**config.mk**
```make
export PLATFORM = ihp-sg13g2
export DESIGN_NAME = pk_gen_scheduler_flat
export DESIGN_NICKNAME = d
export VERILOG_FILES = /design/src/rtl/pk_sched_pkg.sv /design/src/rtl/pk_gen_scheduler_if.sv /design/src/rtl/pk_rr_arbiter.sv /design/src/rtl/pk_gen_scheduler.sv /design/src/flat_wrapper.sv
export SDC_FILE = /design/constraint.sdc
export NUM_CORES = 1
export LEC_CHECK = 0
export ABC_CLOCK_PERIOD_IN_PS = 2750
export BUFFER_PORTS_ARGS = -buffer_cell sg13g2_buf_4
export CAP_MARGIN = 20
export CORE_ASPECT_RATIO = 1.4
export CORE_UTILIZATION = 58
export CTS_BUF_LIST = sg13g2_buf_16
export DETAILED_ROUTE_END_ITERATION = 8
export PLACE_DENSITY = 0.95
export SYNTH_ARGS = -nofsm -noshare
export SYNTH_HDL_FRONTEND = slang
export SYNTH_SLANG_ARGS = --single-unit
```
**constraint.sdc**
```tcl
create_clock -name clk -period 2.75 [get_ports clk]
set_input_delay 0.4125 -clock clk [delete_from_list [all_inputs] [get_ports clk]]
set_output_delay 0.4125 -clock clk [all_outputs]
set_load 0.01 [all_outputs]
```
**src/rtl/pk_sched_pkg.sv**
```systemverilog
// Shared types and constants for the public-key generation scheduler.
// Holds only values common to the scheduler, its arbiter and its engine partner.
package pk_sched_pkg;

  typedef enum logic [1:0] {
    S_IDLE  = 2'd0,
    S_ISSUE = 2'd1,
    S_WAIT  = 2'd2,
    S_RESP  = 2'd3
  } pks_state_e;

  localparam int         P_MOD  = 227;
  localparam int         Q_OFF  = 225;
  localparam logic [7:0] SK_MIN = 8'd1;
  localparam logic [7:0] SK_MAX = 8'd226;

  localparam logic [1:0] MODE_IDLE = 2'b00;
  localparam logic [1:0] MODE_GEN  = 2'b01;

  localparam logic [7:0] NULL_CHAR = 8'h00;

endpackage

```
**src/rtl/pk_gen_scheduler_if.sv**
```systemverilog
// Link between the scheduler and the shared public-key engine.
// master = scheduler side, slave = engine side.
interface pk_gen_scheduler_if;
  logic [1:0] eng_mode;
  logic [7:0] eng_sk;
  logic [7:0] eng_pk;
  logic       eng_ready;
  logic       eng_err;

  modport master (output eng_mode, eng_sk, input eng_pk, eng_ready, eng_err);
  modport slave  (input eng_mode, eng_sk, output eng_pk, eng_ready, eng_err);
endinterface

```
**src/rtl/pk_rr_arbiter.sv**
```systemverilog
// Rotating-priority picker: first active request at or after ptr wins.
// Purely combinational; the owner advances ptr after each completed service.
module pk_rr_arbiter #(
  parameter int N_REQ = 4,
  parameter int IW    = $clog2(N_REQ)
) (
  input  logic [N_REQ-1:0] req,
  input  logic [IW-1:0]    ptr,
  output logic [N_REQ-1:0] gnt,
  output logic [IW-1:0]    idx,
  output logic             hit
);

  logic [IW-1:0] pos;

  always_comb begin
    gnt = '0;
    idx = '0;
    hit = 1'b0;
    pos = '0;
    for (int k = 0; k < N_REQ; k++) begin
      pos = IW'((int'(ptr) + k) % N_REQ);
      if (!hit && req[pos]) begin
        hit = 1'b1;
        idx = pos;
      end
    end
    gnt[idx] = hit;
  end

endmodule

```
**src/rtl/pk_gen_scheduler.sv**
```systemverilog
// Round-robin scheduler sharing one public-key engine among N_REQ requesters.
// Optional PKS_PRECHECK_EN: range-check keys locally and bypass the engine for bad ones.
module pk_gen_scheduler
  import pk_sched_pkg::*;
#(
  parameter int N_REQ       = 4,
  parameter int TIMEOUT_CYC = 8,
  parameter int IW          = $clog2(N_REQ)
) (
  input  logic                 clk,
  input  logic                 rst,
  input  logic [N_REQ-1:0]     req,
  input  logic [8*N_REQ-1:0]   sk_in,
  output logic [N_REQ-1:0]     gnt,
  output logic [7:0]           pk_out,
  output logic [IW-1:0]        pk_id,
  output logic                 pk_valid,
  output logic                 err_invalid,
  output logic                 err_timeout,
  output logic                 busy,
  pk_gen_scheduler_if.master   eng
);

  localparam logic [7:0] CNT_LAST = 8'(TIMEOUT_CYC - 1);

  pks_state_e     state, state_nxt;
  logic [IW-1:0]  ptr, id_r;
  logic [7:0]     sk_r, pk_r, cnt;
  logic           skip_r, err_inv_r, err_to_r;

  logic [N_REQ-1:0] arb_gnt;
  logic [IW-1:0]    arb_idx;
  logic             arb_hit;
  logic [7:0]       sk_sel;
  logic             sk_bad;

  pk_rr_arbiter #(.N_REQ(N_REQ), .IW(IW)) u_arb (
    .req (req),
    .ptr (ptr),
    .gnt (arb_gnt),
    .idx (arb_idx),
    .hit (arb_hit)
  );

  assign sk_sel = sk_in[{arb_idx, 3'b000} +: 8];

`ifdef PKS_PRECHECK_EN
  assign sk_bad = (sk_sel < SK_MIN) || (sk_sel > SK_MAX);
`else
  assign sk_bad = 1'b0;
`endif

  // Outputs are decoded from the registered state so they are glitch-free
  // and drop to idle values the cycle after a reset.
  always_comb begin
    state_nxt    = state;
    gnt          = '0;
    pk_valid     = 1'b0;
    pk_out       = NULL_CHAR;
    pk_id        = '0;
    err_invalid  = 1'b0;
    err_timeout  = 1'b0;
    busy         = (state != S_IDLE);
    eng.eng_mode = MODE_IDLE;
    eng.eng_sk   = NULL_CHAR;
    case (state)
      S_IDLE: if (arb_hit) state_nxt = S_ISSUE;
      S_ISSUE: begin
        gnt[id_r] = 1'b1;
        if (skip_r) state_nxt = S_RESP;
        else begin
          eng.eng_mode = MODE_GEN;
          eng.eng_sk   = sk_r;
          state_nxt    = S_WAIT;
        end
      end
      S_WAIT: begin
        eng.eng_mode = MODE_GEN;
        eng.eng_sk   = sk_r;
        if (eng.eng_ready || eng.eng_err || cnt == CNT_LAST) state_nxt = S_RESP;
      end
      S_RESP: begin
        pk_valid    = 1'b1;
        pk_out      = pk_r;
        pk_id       = id_r;
        err_invalid = err_inv_r;
        err_timeout = err_to_r;
        state_nxt   = S_IDLE;
      end
      default: state_nxt = S_IDLE;
    endcase
  end

  always_ff @(posedge clk) begin
    if (rst) begin
      state     <= S_IDLE;
      ptr       <= '0;
      id_r      <= '0;
      sk_r      <= '0;
      pk_r      <= '0;
      cnt       <= '0;
      skip_r    <= 1'b0;
      err_inv_r <= 1'b0;
      err_to_r  <= 1'b0;
    end else begin
      state <= state_nxt;
      case (state)
        S_IDLE: if (arb_hit) begin
          id_r   <= arb_idx;
          sk_r   <= sk_sel;
          skip_r <= sk_bad;
        end
        S_ISSUE: begin
          cnt       <= '0;
          pk_r      <= NULL_CHAR;
          err_inv_r <= skip_r;
          err_to_r  <= 1'b0;
        end
        S_WAIT: begin
          cnt <= cnt + 8'd1;
          // ready wins over err, err wins over the timeout
          if (eng.eng_ready) pk_r <= eng.eng_pk;
          else if (eng.eng_err) err_inv_r <= 1'b1;
          else if (cnt == CNT_LAST) err_to_r <= 1'b1;
        end
        S_RESP: ptr <= (id_r == IW'(N_REQ - 1)) ? '0 : id_r + IW'(1);
        default: ;
      endcase
    end
  end

endmodule
```
**src/flat_wrapper.sv**
```systemverilog
// flat-port wrapper written by rule: the top's interface ports become plain ports
module pk_gen_scheduler_flat import pk_sched_pkg::*;
#(
  parameter int N_REQ       = 4,
  parameter int TIMEOUT_CYC = 8,
  parameter int IW          = $clog2(N_REQ)
)
  (clk, rst, req, sk_in, gnt, pk_out, pk_id, pk_valid, err_invalid, err_timeout, busy, eng_eng_mode, eng_eng_sk, eng_eng_pk, eng_eng_ready, eng_eng_err);
  pk_gen_scheduler_if eng_i ();
  input  logic clk;
  input  logic rst;
  input  logic [N_REQ-1:0] req;
  input  logic [8*N_REQ-1:0] sk_in;
  output logic [N_REQ-1:0] gnt;
  output logic [7:0] pk_out;
  output logic [IW-1:0] pk_id;
  output logic pk_valid;
  output logic err_invalid;
  output logic err_timeout;
  output logic busy;
  output wire logic [$bits(eng_i.eng_mode)-1:0] eng_eng_mode;
  output wire logic [$bits(eng_i.eng_sk)-1:0] eng_eng_sk;
  input wire logic [$bits(eng_i.eng_pk)-1:0] eng_eng_pk;
  input wire logic [$bits(eng_i.eng_ready)-1:0] eng_eng_ready;
  input wire logic [$bits(eng_i.eng_err)-1:0] eng_eng_err;
  assign eng_eng_mode = eng_i.eng_mode;
  assign eng_eng_sk = eng_i.eng_sk;
  assign eng_i.eng_pk = eng_eng_pk;
  assign eng_i.eng_ready = eng_eng_ready;
  assign eng_i.eng_err = eng_eng_err;
  pk_gen_scheduler #(.N_REQ(N_REQ), .TIMEOUT_CYC(TIMEOUT_CYC), .IW(IW)) u_core (.clk(clk), .rst(rst), .req(req), .sk_in(sk_in), .gnt(gnt), .pk_out(pk_out), .pk_id(pk_id), .pk_valid(pk_valid), .err_invalid(err_invalid), .err_timeout(err_timeout), .busy(busy), .eng(eng_i));
endmodule
```
# Yosys cells after proc, flatten, opt, wreduce, memory -nomap -nowiden
# Index checks and enable logic that the tools add are counted.
# word_totals
reg_bits	32
latchBits	0
ram_bits	0
rom_bits	0
in_bits	48
out_inout_bits	28
elab_cells	90
n_memories	0
# op_classes
n_addsub	5
n_mul	0
div_mod_pow	0
order_cmp	6
eq_ne	12
shifts	1
mux	40
bitwise	0
reduce_logical	18
# ops
cell	count
$pmux W8 S2	2
$shiftx A32 B6 Y8	1
$mux W8	3
$mux W1	18
$mux W2	8
$lt A2 B3 Y1 const B	5
$add A8 B1 Y8 const B	1
$bmux W1 S2	4
$eq A8 B3 Y1 const B	1
$ne A2 B2 Y1 const B	4
$pmux W2 S4	1
$eq A2 B2 Y1 const B	3
$ne A2 B1 Y1 const B	3
$reduce_and A2 Y1	3
$add A2 B1 Y2 const B	2
$add A2 B2 Y2 const B	2
$logic_and A1 B1 Y1	4
$mux W4	1
$pmux W1 S2	2
$reduce_and A4 Y1	1
$reduce_bool A2 Y1	2
$logic_not A1 Y1	3
$reduce_and A3 Y1	1
$demux W1 S2	1
5 further kinds	6

# Logic depth before layout (Yosys ltp)
# Gate-level depths: netlist of run 1.
# depth
ltp_word	14
ltp_mapped	9
mapped_depth_nobuf	5

# Hierarchy
# From an unflattened synthesis of run 1, not the netlist that was laid out.
# hier_totals
hier_cells	262
area_unflattened_um2	3908.1
# by_module_without_submodules
module	n_inst	cells_per_inst	area_each_um2	seq_area_each_um2
pk_gen_scheduler	1	229	3568.8	1567.6
pk_rr_arbiter	1	33	339.2	0.0

# Least setup slack after synthesis of run 1
# OpenSTA, ideal clock, no wires.
# synth_path
path_kind	reg2out
from	register u_core.state[1]
to	output err_invalid
arrival_ns	0.897
required_time_ns	2.338
slack_ns	1.441
stages_incl_launch_ff	7
path_buffers	3
cell_sequence	dfrbpq_1 > buf_4 > inv_1 > buf_2 > nor2_1 > buf_2 > and2_1
# synth_via
elab_chain_len	2
# synth_rtl
element	line	rtl
start, declared	pk_gen_scheduler.sv:26	pks_state_e state, state_nxt;
start signal, assigned	pk_gen_scheduler.sv:106	state <= state_nxt;
$eq A2 B2 Y1	pk_gen_scheduler.sv:66	case (state)
$mux W1	pk_gen_scheduler.sv:66	
end, declared	flat_wrapper.sv:18	output logic err_invalid;
# Every way passes these cells.

# Final worst setup path of run 1
# layout_path
from	register u_core.state[1]
to	output pk_out[3]
# layout_via
elab_chain_len	2
# layout_rtl
element	line	rtl
$eq A2 B2 Y1	pk_gen_scheduler.sv:66	
$mux W8	pk_gen_scheduler.sv:66	
end, declared	flat_wrapper.sv:15	output logic [7:0] pk_out;
# Every way passes these cells.

==> results of run 1 <==
## worst max path at each step
| stage | from | endpoint | depth (start not counted) |
|---|---|---|---|
| after floorplan | u_core.state[1] | err_invalid | 6 |
| after global placement | req[3] | u_core.sk_r[4] | 8 |
| after detailed placement | req[3] | u_core.sk_r[6] | 8 |
| after CTS | u_core.state[1] | pk_out[3] | 5 |
| after global routing | u_core.state[1] | pk_out[2] | 5 |
| final | u_core.state[1] | pk_out[3] | 5 |
## where the power goes
group          switching (mW)  internal (mW)
combinational           0.119         0.0972
clock                   0.164          0.474
sequential             0.0182          0.671
total                   0.301           1.24
## metrics by stage
step / instances / setup WS (ps) / util [%] / power, mW
3_3_place_gp: 410 / 1100 / 80.3 / 0.891
6_report: 419 / 966 / 86.4 / 1.54
2_1_floorplan: 336 / 1440 / - / 0.810
5_1_grt: 419 / 861 / 86.4 / 1.59
3_5_place_dp: 410 / 1040 / 80.3 / 0.898
4_1_cts: 419 / 982 / 86.4 / 1.54
## cells by family (layout without fill, tap and decap cells)
group | count (synthesis) | count (layout) | share of synthesized area [%]
xor gates and xnor gates | 4 | 4 | 1.41
other | 2 | 33 | 0.353
buffers and inverters | 45 | 128 | 8.35
AOI/OAI and AO/OA | 79 | 79 | 19.7
and+or+nand+nor | 143 | 143 | 32.0
DFF | 32 | 32 | 38.1
## final cells by class
class	instances	share of cell area, %
Multi-Input combinational cell	226	37.9
Sequential cell	32	27.2
Timing Repair Buffer	98	21.7
Clock buffer	9	7.08
Tie cell	33	4.16
Inverter	21	1.98
## flip-flops by register name, summed over array words and instances (netlist names)
register	count
u_core.cnt	8
u_core.err_inv_r	1
u_core.state	2
u_core.pk_r	8
u_core.ptr	2
u_core.sk_r	8
u_core.id_r	2
u_core.err_to_r	1
## placed cells by master (no fill, tap or decap), drive strengths merged
cell type	n
dfrbpq	32
a22oi	11
tielo	1
tiehi	32
inv	21
xor2	2
and2	24
nand2b	4
nand2	19
buf	107
nand3	20
nor3	9
or2	1
and4	1
a21oi	30
xnor2	2
a21o	4
nor2b	7
a221oi	11
and3	10
nor2	32
nand4	1
or4	1
nor4	4
or3	2
o21ai	23
nand3b	8
## layer usage
metal | up-vias | track usage, % | part of all wire, %
Metal3 | 159 | 13.3 | 38
Metal2 | 1167 | 29.2 | 54
Metal4 | 0 | 1.32 | 8.5
Metal1 | 1283 | - | -
Metal5 | - | 0 | 0
## critical path, delay by kind of cell (launching register included)
| kind | cells | cell delay, ps |
|---|---|---|
| simple gates | 2 | 460 |
| flops | 1 | 270 |
| buf+inv | 3 | 490 |
==> results.sh, run 1 <==
export IMPL_relSlewSlack_pct=77.5
export IMPL_top_reg_cell_synth="sg13g2_dfrbpq_1"
export IMPL_r2r_end="u_core.sk_r[5]"
export IMPL_netlist_top_cells_area="sg13g2_dfrbpq_1, sg13g2_a21oi_1, sg13g2_nor2_1"
export IMPL_detailedPlacementHpwl_mm=7.60
export IMPL_drtIter0Drc=236
export IMPL_postSynthAreaPerCell_sq_um=13.5
export IMPL_drt_total_wl_mm=10.3
export IMPL_hold_path_depth=2
export IMPL_antenna_found_initial=0
export IMPL_max_clock_path_buffers=2
export IMPL_die_area_sq_mm=0.0143
export IMPL_tritoncts="done"
export IMPL_route_metal3_wl_mm=3.87
export IMPL_fillers=240
export IMPL_grt_pass1_vias=2482
export IMPL_grt_setup_unrepaired="false"
export IMPL_ir_drop_v=0.00530
export IMPL_gp_congestion=0.547
export IMPL_yosysWarningCount=1
export IMPL_timing_clock_skew_ps=1.47
export IMPL_multiInputGateArea_sq_mm=0.00218
export IMPL_seq_cells_post_synth=32
export IMPL_crit_fanout=8
export IMPL_synthCells=305
export IMPL_synth_sequential_area_ratio_pct=38.1
export IMPL_taps=0
export IMPL_hp_class="reg2reg"
export IMPL_clock_sink_count=32
export IMPL_ios=76
export IMPL_routedWlPerCell_um=24.5
export IMPL_cts_hold_repair_buffers=0
export IMPL_worst_r2r_cell_count=7
export IMPL_core_sq_mm=0.00667
export IMPL_grt_util_all_layers_pct=10.5
export IMPL_critical_path_slowest_cell="sg13g2_nor2_1"
export IMPL_cts_htree_levels=3
export IMPL_grt_max_degree=9
export IMPL_grt_first_pass_wirelength_mm=16.5
export IMPL_cellPowerDensity_mw_per_mm2=268
export IMPL_worst_ep_required_time_ps=2340
export IMPL_cts_post_setup_buffers_inserted=0
export IMPL_netlist_area_sq_mm=0.00411
export IMPL_final_antenna_net_count=0
export IMPL_areaGrowthSynthToFinish_pct=40.2
export IMPL_die_h_um=135
export IMPL_r2r_start="u_core.ptr[1]"
export IMPL_crit_path_start_kind="flop"
export IMPL_worstMarginPinSlew_ps=565
export IMPL_cts_root_buf="sg13g2_buf_16"
export IMPL_fmax_ghz=0.561
export IMPL_synth_cells_most_frequent="sg13g2_dfrbpq_1, sg13g2_nor2_1, sg13g2_a21oi_1"
export IMPL_number_of_clock_buffers_inserted_by_tritoncts=9
export IMPL_share_of_post_route_cells_with_drive_strength_above_1_pct=20.3
export IMPL_path_cells="inv_1, nor2_1, buf_1, and2_1, buf_4"
export IMPL_cts_resized=0
export IMPL_setup_tns_ps=0
export IMPL_ff2ff_setup_slack_ps=1230
export IMPL_fp_rows=25
export IMPL_insertedDiodeCount=0
export IMPL_synth_top_area_cell="sg13g2_dfrbpq_1"
export IMPL_initial_utilization_pct=61.6
export IMPL_finalCriticalPeriod_ps=1780
export IMPL_port_buffers=74
export IMPL_clk_transition_reported_paths_ps=20
export IMPL_detailroute_via_count=2609
export IMPL_power_leakage_nw=108
export IMPL_worst_ep_arrival_time_ps=1370
export IMPL_timing_final_hold_violations=0
export IMPL_clock_latency_ps=160
export IMPL_length_of_the_first_detailed_routing_pass_in_iterations=4
export IMPL_num_nets_final=469
export IMPL_sequential_cell_area_sq_mm=0.00157
export IMPL_finalHoldWorstSlack_ps=316
export IMPL_hold_path_endpoint="u_core.pk_r[1]"
export IMPL_detailed_place_area_sq_mm=0.00535
export IMPL_synth_top_cell_area_share_pct=38.1
export IMPL_timing_final_max_slew_violations=0
export IMPL_status="finished clean"
export IMPL_fin_crit_sh_pct=64.9
export IMPL_avgViaCountPerCell=6.23
export IMPL_max_stage_delay_ps=330
export IMPL_setup_worst_path_class="reg2out"
export IMPL_max_cap_viol_count=0
export IMPL_metal2_routed_wirelength_after_detailed_routing_mm=5.52
export IMPL_grt_overflow=0
export IMPL_route_metal4_wl_um=871
export IMPL_route_detailed_drc=0
export IMPL_worst_setup_path_end_kind="primary output"
export IMPL_synth_distinct_cells=32
export IMPL_hold_start="u_core.pk_r[1]"
export IMPL_floorplan_die_width_um=106
export IMPL_fin_area_sq_mm=0.00576
export IMPL_finish_stage_setup_viols=0
export IMPL_drv_fanout=0
No activity file was read; power rests on OpenSTA's default activity.
==> inputs of run 2 (changes only) <==
--- a/config.mk
+++ b/config.mk
@@ -5,14 +5,15 @@
 export SDC_FILE = /design/constraint.sdc
 export NUM_CORES = 1
 export LEC_CHECK = 0
-export ABC_CLOCK_PERIOD_IN_PS = 2750
+export ABC_AREA = 1
+export ABC_CLOCK_PERIOD_IN_PS = 1800
 export BUFFER_PORTS_ARGS = -buffer_cell sg13g2_buf_4
 export CAP_MARGIN = 20
 export CORE_ASPECT_RATIO = 1.4
-export CORE_UTILIZATION = 58
+export CORE_UTILIZATION = 53
 export CTS_BUF_LIST = sg13g2_buf_16
 export DETAILED_ROUTE_END_ITERATION = 8
-export PLACE_DENSITY = 0.95
+export PLACE_DENSITY = 0.93
 export SYNTH_ARGS = -nofsm -noshare
 export SYNTH_HDL_FRONTEND = slang
 export SYNTH_SLANG_ARGS = --single-unit
==> constraint.sdc (replaced) <==
create_clock -name clk -period 1.8 [get_ports clk]
set_input_delay 0.27 -clock clk [delete_from_list [all_inputs] [get_ports clk]]
set_output_delay 0.27 -clock clk [all_outputs]
set_load 0.01 [all_outputs]
==> run 2 against run 1 <==
Net effect:
- via count fell by 12%
- wire length down 14%
- power increased by 57%
- flip-flop and latch count did not move
- register-to-register slack got worse by 1000 ps
- critical endpoint is now u_core.sk_r[0]
- largest cell class unchanged
==> results.sh, run 2 <==
export IMPL_grt_setup_unrepaired="false"
export IMPL_synth_compound_gate_area_share_pct=8.97
export IMPL_synthCells=305
export IMPL_clock_sink_count=32
export IMPL_insertedDiodeCount=0
export IMPL_worst_ep_arrival_time_ps=1640
export IMPL_setup_tns_ps=0
export IMPL_timing_final_hold_violations=0
export IMPL_share_of_post_route_cells_with_drive_strength_above_1_pct=25.5
export IMPL_ios=76
export IMPL_route_metal3_wl_mm=3.36
export IMPL_synth_distinct_cells=28
export IMPL_yosysWarningCount=1
export IMPL_layout_cells_most_common="sg13g2_buf_4"
export IMPL_avgViaCountPerCell=5.40
export IMPL_top_reg_cell_synth="sg13g2_dfrbpq_1"
export IMPL_route_metal4_wl_um=355
export IMPL_postSynthAreaPerCell_sq_um=12.7
export IMPL_crit_path_frequent_cell="sg13g2_nand2_1"
export IMPL_antenna_found_initial=0
export IMPL_fin_crit_sh_pct=89.0
export IMPL_hold_path_endpoint="u_core.err_to_r"
export IMPL_max_clock_path_buffers=2
export IMPL_detailedPlacementHpwl_mm=7.32
export IMPL_core_sq_mm=0.00708
export IMPL_areaGrowthSynthToFinish_pct=44.0
export IMPL_max_cap_viol_count=0
export IMPL_status="finished clean"
export IMPL_route_detailed_drc=0
export IMPL_finish_stage_setup_viols=0
export IMPL_netlist_area_sq_mm=0.00388
export IMPL_grt_first_pass_wirelength_mm=14.0
export IMPL_fin_area_sq_mm=0.00558
export IMPL_tritoncts="done"
export IMPL_power_leakage_nw=137
export IMPL_fp_rows=26
export IMPL_timing_final_max_slew_violations=0
export IMPL_netlist_top_cells_area="sg13g2_dfrbpq_1, sg13g2_nand2_1, sg13g2_nor2_1"
export IMPL_number_of_clock_buffers_inserted_by_tritoncts=9
export IMPL_cpLargestDelayFamily="simple AND/OR/NAND/NOR gates"
export IMPL_synth_cells_most_frequent="sg13g2_nand2_1, sg13g2_nor2_1, sg13g2_inv_1"
export IMPL_grt_overflow=0
export IMPL_max_stage_delay_ps=240
export IMPL_path_cells="buf_2, xnor2_1, nand2_1, inv_1, nor2_2, nand2_1, nand3_1, nand2_2, buf_2, nand2b_1, nand3_1, nand2_1, nor2b_1, nor2_1"
export IMPL_grt_pass1_vias=2230
export IMPL_initial_utilization_pct=54.8
export IMPL_routedWlPerCell_um=21.0
export IMPL_cts_resized=0
export IMPL_die_h_um=136
export IMPL_drtIter0Drc=160
export IMPL_drv_fanout=0
export IMPL_cts_hold_repair_buffers=0
export IMPL_detailroute_via_count=2285
export IMPL_crit_fanout=8
export IMPL_timing_clock_skew_ps=8.96
export IMPL_seq_cells_post_synth=32
export IMPL_ff2ff_setup_slack_ps=200
export IMPL_worst_ep_required_time_ps=1830
export IMPL_synth_sequential_area_ratio_pct=40.4
export IMPL_crit_path_start_kind="flop"
export IMPL_r2r_start="u_core.ptr[0]"
export IMPL_r2r_end="u_core.sk_r[0]"
export IMPL_port_buffers=74
export IMPL_final_antenna_net_count=0
export IMPL_top_library_cells_by_usage_in_the_layout_fill_and_taps_aside="sg13g2_buf_4, sg13g2_nand2_1, sg13g2_nor2_1, sg13g2_inv_1"
export IMPL_cts_htree_levels=3
export IMPL_cts_post_setup_buffers_inserted=0
export IMPL_synth_top_area_cell="sg13g2_dfrbpq_1"
export IMPL_worstMarginPinSlew_ps=334
export IMPL_taps=0
export IMPL_num_nets_final=473
export IMPL_post_route_util_pct=78.9
export IMPL_finalCriticalPeriod_ps=1600
export IMPL_synth_comb_area_leader="simple AND/OR/NAND/NOR gates"
export IMPL_floorplan_die_width_um=107
export IMPL_hold_path_depth=2
export IMPL_synth_xor_area_share_pct=1.12
export IMPL_metal2_routed_wirelength_after_detailed_routing_mm=5.16
export IMPL_relSlewSlack_pct=86.7
export IMPL_cts_root_buf="sg13g2_buf_16"
export IMPL_setup_worst_path_class="reg2reg"
export IMPL_fillers=316
export IMPL_synth_top_cell_area_share_pct=40.4
export IMPL_drt_total_wl_mm=8.87
export IMPL_grt_max_degree=9
export IMPL_worst_r2r_cell_count=14
export IMPL_gp_congestion=0.558
export IMPL_synth_simple_gate_area_share_pct=40.5
export IMPL_clock_latency_ps=160
export IMPL_detailed_place_area_sq_mm=0.00518
export IMPL_finalHoldWorstSlack_ps=263
export IMPL_critical_path_buf_inv_count=3
export IMPL_fmax_ghz=0.624
export IMPL_hold_start="rst"
export IMPL_grt_util_all_layers_pct=8.79
export IMPL_hp_class="in2reg"
export IMPL_cellPowerDensity_mw_per_mm2=434
export IMPL_yosys_cell_count_top_type="sg13g2_nand2_1"
export IMPL_post_synth_mux_area_share_pct=0
export IMPL_reg_largest_list="u_core.cnt x8, u_core.pk_r x8, u_core.sk_r x8"
export IMPL_length_of_the_first_detailed_routing_pass_in_iterations=4
export IMPL_clk_transition_reported_paths_ps=20
export IMPL_worst_setup_path_end_kind="flop"
export IMPL_critical_path_slowest_cell="sg13g2_dfrbpq_1"
export IMPL_ir_drop_v=0.00770
export IMPL_die_area_sq_mm=0.0146
-- run 2: final cells by class --
cell class / instances / area (sq um) / share of cell area (%)
Sequential cell: 32 / 1570 / 28.1
Inverter: 37 / 220 / 3.93
Tie cell: 33 / 240 / 4.29
Timing Repair Buffer: 89 / 1190 / 21.3
Clock buffer: 9 / 408 / 7.31
Multi-Input combinational cell: 223 / 1960 / 35.1
-- run 2: worst max path at each step --
stage,start,cells past startpoint,end
3_3_place_gp,u_core.ptr[0],14,u_core.sk_r[1]
2_1_floorplan,u_core.ptr[0],14,u_core.sk_r[6]
5_1_grt,u_core.ptr[0],14,u_core.sk_r[6]
3_5_place_dp,u_core.ptr[0],14,u_core.sk_r[0]
4_1_cts,u_core.ptr[0],14,u_core.sk_r[0]
6_report,u_core.ptr[0],14,u_core.sk_r[0]
-- run 2: logic make-up after synthesis --
family	count (synthesis)
buffers and inverters	48
AO/OA/AOI/OAI	34
AND/OR/NAND/NOR	186
other	2
flip-flops	32
XOR/XNOR	3
-- run 2: through the flow --
step / cells / power (mW) / setup slack, ps
6_report: 423 / 2.42 / 197
5_1_grt: 423 / 2.51 / 39.4
4_1_cts: 423 / 2.43 / 213
3_5_place_dp: 414 / 1.45 / 226
3_3_place_gp: 414 / 1.44 / 329
2_1_floorplan: 336 / 1.30 / 618
-- run 2: routing by layer --
layer,vias up,global-route usage [%],share of wire [%]
Metal1,1207,-,-
Metal3,73,11.5,38
Metal4,0,0.0330,4.0
Metal5,-,0,0
Metal2,1005,25.2,58
-- run 2: power breakdown --
part | switching (mW) | internal (mW) | total (mW)
logic | 0.215 | 0.181 | 0.396
registers | 0.0212 | 1.03 | 1.05
clock network | 0.249 | 0.724 | 0.972
==> inputs of run 3 (changes only) <==
--- a/config.mk
+++ b/config.mk
@@ -6,14 +6,14 @@
 export NUM_CORES = 1
 export LEC_CHECK = 0
 export ABC_AREA = 1
-export ABC_CLOCK_PERIOD_IN_PS = 1800
+export ABC_CLOCK_PERIOD_IN_PS = 1900
 export BUFFER_PORTS_ARGS = -buffer_cell sg13g2_buf_4
 export CAP_MARGIN = 20
 export CORE_ASPECT_RATIO = 1.4
-export CORE_UTILIZATION = 53
+export CORE_UTILIZATION = 57
 export CTS_BUF_LIST = sg13g2_buf_16
 export DETAILED_ROUTE_END_ITERATION = 8
-export PLACE_DENSITY = 0.93
+export PLACE_DENSITY = 0.95
 export SYNTH_ARGS = -nofsm -noshare
 export SYNTH_HDL_FRONTEND = slang
 export SYNTH_SLANG_ARGS = --single-unit
==> constraint.sdc (replaced) <==
create_clock -name clk -period 1.9 [get_ports clk]
set_input_delay 0.285 -clock clk [delete_from_list [all_inputs] [get_ports clk]]
set_output_delay 0.285 -clock clk [all_outputs]
set_load 0.01 [all_outputs]
==> run 3 against run 2 <==
Net effect:
- register-to-register slack got worse by 60 ps
- combinational power decreased by 3%
- power is 4.8% lower
- global-route usage grew 1.2 points
- cell area barely moved
- count of clock-buffer cells in the layout did not move
- hold slack better by 27 ps
==> results.sh, run 3 (synthesized netlist as in run 2, its figures left out) <==
export IMPL_dp_worst_setup_slack_ps=270
export IMPL_detailedPlacementHpwl_mm=7.06
export IMPL_detailroute_via_count=2407
export IMPL_layout_cells_most_common="sg13g2_buf_4"
export IMPL_postLayoutSetupSlackWorst_ps=132
export IMPL_cts_hold_repair_buffers=0
export IMPL_relSlewSlack_pct=86.2
export IMPL_critical_path_slowest_cell="sg13g2_dfrbpq_1"
export IMPL_cellPowerDensity_mw_per_mm2=413
export IMPL_crit_path_start_kind="flop"
export IMPL_cts_htree_levels=3
export IMPL_tritoncts="done"
export IMPL_cpLargestDelayFamily="simple AND/OR/NAND/NOR gates"
export IMPL_fp_rows=25
export IMPL_finalHoldWorstSlack_ps=290
export IMPL_die_area_sq_mm=0.0139
export IMPL_final_antenna_net_count=0
export IMPL_worst_setup_path_end_kind="flop"
export IMPL_num_nets_final=474
export IMPL_length_of_the_first_detailed_routing_pass_in_iterations=4
export IMPL_post_route_util_pct=85.5
export IMPL_timing_clock_skew_ps=2.69
export IMPL_initial_utilization_pct=59.4
export IMPL_ios=76
export IMPL_antenna_found_initial=0
export IMPL_max_cap_viol_count=0
export IMPL_grt_util_all_layers_pct=9.98
export IMPL_sequential_cell_area_sq_mm=0.00157
export IMPL_worst_ep_required_time_ps=1940
export IMPL_timing_final_max_slew_violations=0
export IMPL_number_of_clock_buffers_inserted_by_tritoncts=9
export IMPL_cts_resized=0
export IMPL_gp_congestion=0.557
export IMPL_setup_tns_ps=0
export IMPL_path_cells="buf_1, nand2_1, nand2_2, nand2_1, inv_1, nor2_2, nand2_1, nand3_1, nand2_2, buf_1, nand2b_1, nand3_1, nand2_1, nor2b_1, nor2_1"
export IMPL_fin_area_sq_mm=0.00559
export IMPL_timing_final_hold_violations=0
export IMPL_floorplan_die_width_um=105
export IMPL_worstMarginPinSlew_ps=346
export IMPL_reg_largest_list="u_core.cnt x8, u_core.pk_r x8, u_core.sk_r x8"
export IMPL_crit_path_frequent_cell="sg13g2_nand2_1"
export IMPL_grt_max_degree=9
export IMPL_status="finished clean"
export IMPL_setup_worst_path_class="reg2reg"
export IMPL_top_library_cells_by_usage_in_the_layout_fill_and_taps_aside="sg13g2_buf_4, sg13g2_nand2_1, sg13g2_nor2_1, sg13g2_inv_1"
export IMPL_clock_latency_ps=160
export IMPL_critical_path_buf_inv_count=3
export IMPL_drt_total_wl_mm=9.72
export IMPL_detailed_place_area_sq_mm=0.00516
export IMPL_route_detailed_drc=0
export IMPL_insertedDiodeCount=0
export IMPL_hold_path_depth=2
export IMPL_grt_pass1_vias=2257
export IMPL_placed_cells=413
export IMPL_multiInputGateArea_sq_mm=0.00196
export IMPL_taps=0
export IMPL_share_of_post_route_cells_with_drive_strength_above_1_pct=24.8
export IMPL_fin_crit_sh_pct=93.0
export IMPL_cts_post_setup_buffers_inserted=0
export IMPL_port_buffers=74
export IMPL_routedWlPerCell_um=22.9
export IMPL_grt_overflow=0
export IMPL_finalPower_mw=2.31
export IMPL_max_stage_delay_ps=280
export IMPL_die_h_um=133
export IMPL_power_leakage_nw=108
export IMPL_clk_transition_reported_paths_ps=20
export IMPL_crit_fanout=8
export IMPL_finish_stage_setup_viols=0
export IMPL_ir_drop_v=0.00506
export IMPL_max_clock_path_buffers=2
export IMPL_drtIter0Drc=141
export IMPL_areaGrowthSynthToFinish_pct=44.0
export IMPL_core_sq_mm=0.00653
export IMPL_post_route_non_filler_standard_cell_count=424
export IMPL_grt_first_pass_wirelength_mm=15.1
export IMPL_cts_root_buf="sg13g2_buf_16"
export IMPL_finalCriticalPeriod_ps=1770
export IMPL_worst_ep_arrival_time_ps=1800
export IMPL_fillers=244
export IMPL_avgViaCountPerCell=5.68
export IMPL_worst_r2r_cell_count=15
export IMPL_clock_sink_count=32
export IMPL_cp_depth=15
export IMPL_fmax_ghz=0.566
export IMPL_drv_fanout=0
export IMPL_hp_class="in2reg"
run 3: cell count changes in the layout (fill, tap and decap cells not counted), sizes merged:
cell  delta
buf      +1
run 3: final cells by class:
class	instances	area share [%]
clock buffers	9	7.31
flip-flops and latches	32	28.1
inverters	37	3.93
multi-input cells	223	35.1
tie cells	33	4.29
repair buffers	90	21.3
run 3: layer usage:
metal	track usage, %	wire length (um)
Metal3	12.6	3690
Metal4	0.800	610
Metal5	0	0
Metal2	28.7	5420
run 3: worst paths after layout:
kind | from | end | slack, ps
worst max-delay path | u_core.ptr[0] | u_core.sk_r[7] | 130
worst min-delay path | rst | u_core.sk_r[6] | 290
worst max register to register | u_core.ptr[0] | u_core.sk_r[7] | 130
worst min register to register | u_core.err_inv_r | u_core.err_inv_r | 310
run 3: worst reg2reg max path, stage delays in order (launching register included):
cell and delay [ps]:
sg13g2_dfrbpq_1 280, sg13g2_buf_1 170, sg13g2_nand2_1 80, sg13g2_nand2_2 60
sg13g2_nand2_1 90, sg13g2_inv_1 60, sg13g2_nor2_2 40, sg13g2_nand2_1 50
sg13g2_nand3_1 190, sg13g2_nand2_2 160, sg13g2_buf_1 140, sg13g2_nand2b_1 100
sg13g2_nand3_1 70, sg13g2_nand2_1 60, sg13g2_nor2b_1 60, sg13g2_nor2_1 30
run 3: where the power goes:
part / internal, mW / switching [mW]
Combinational: 0.172 / 0.212
Sequential: 0.979 / 0.0214
Clock: 0.686 / 0.237
Total: 1.84 / 0.471
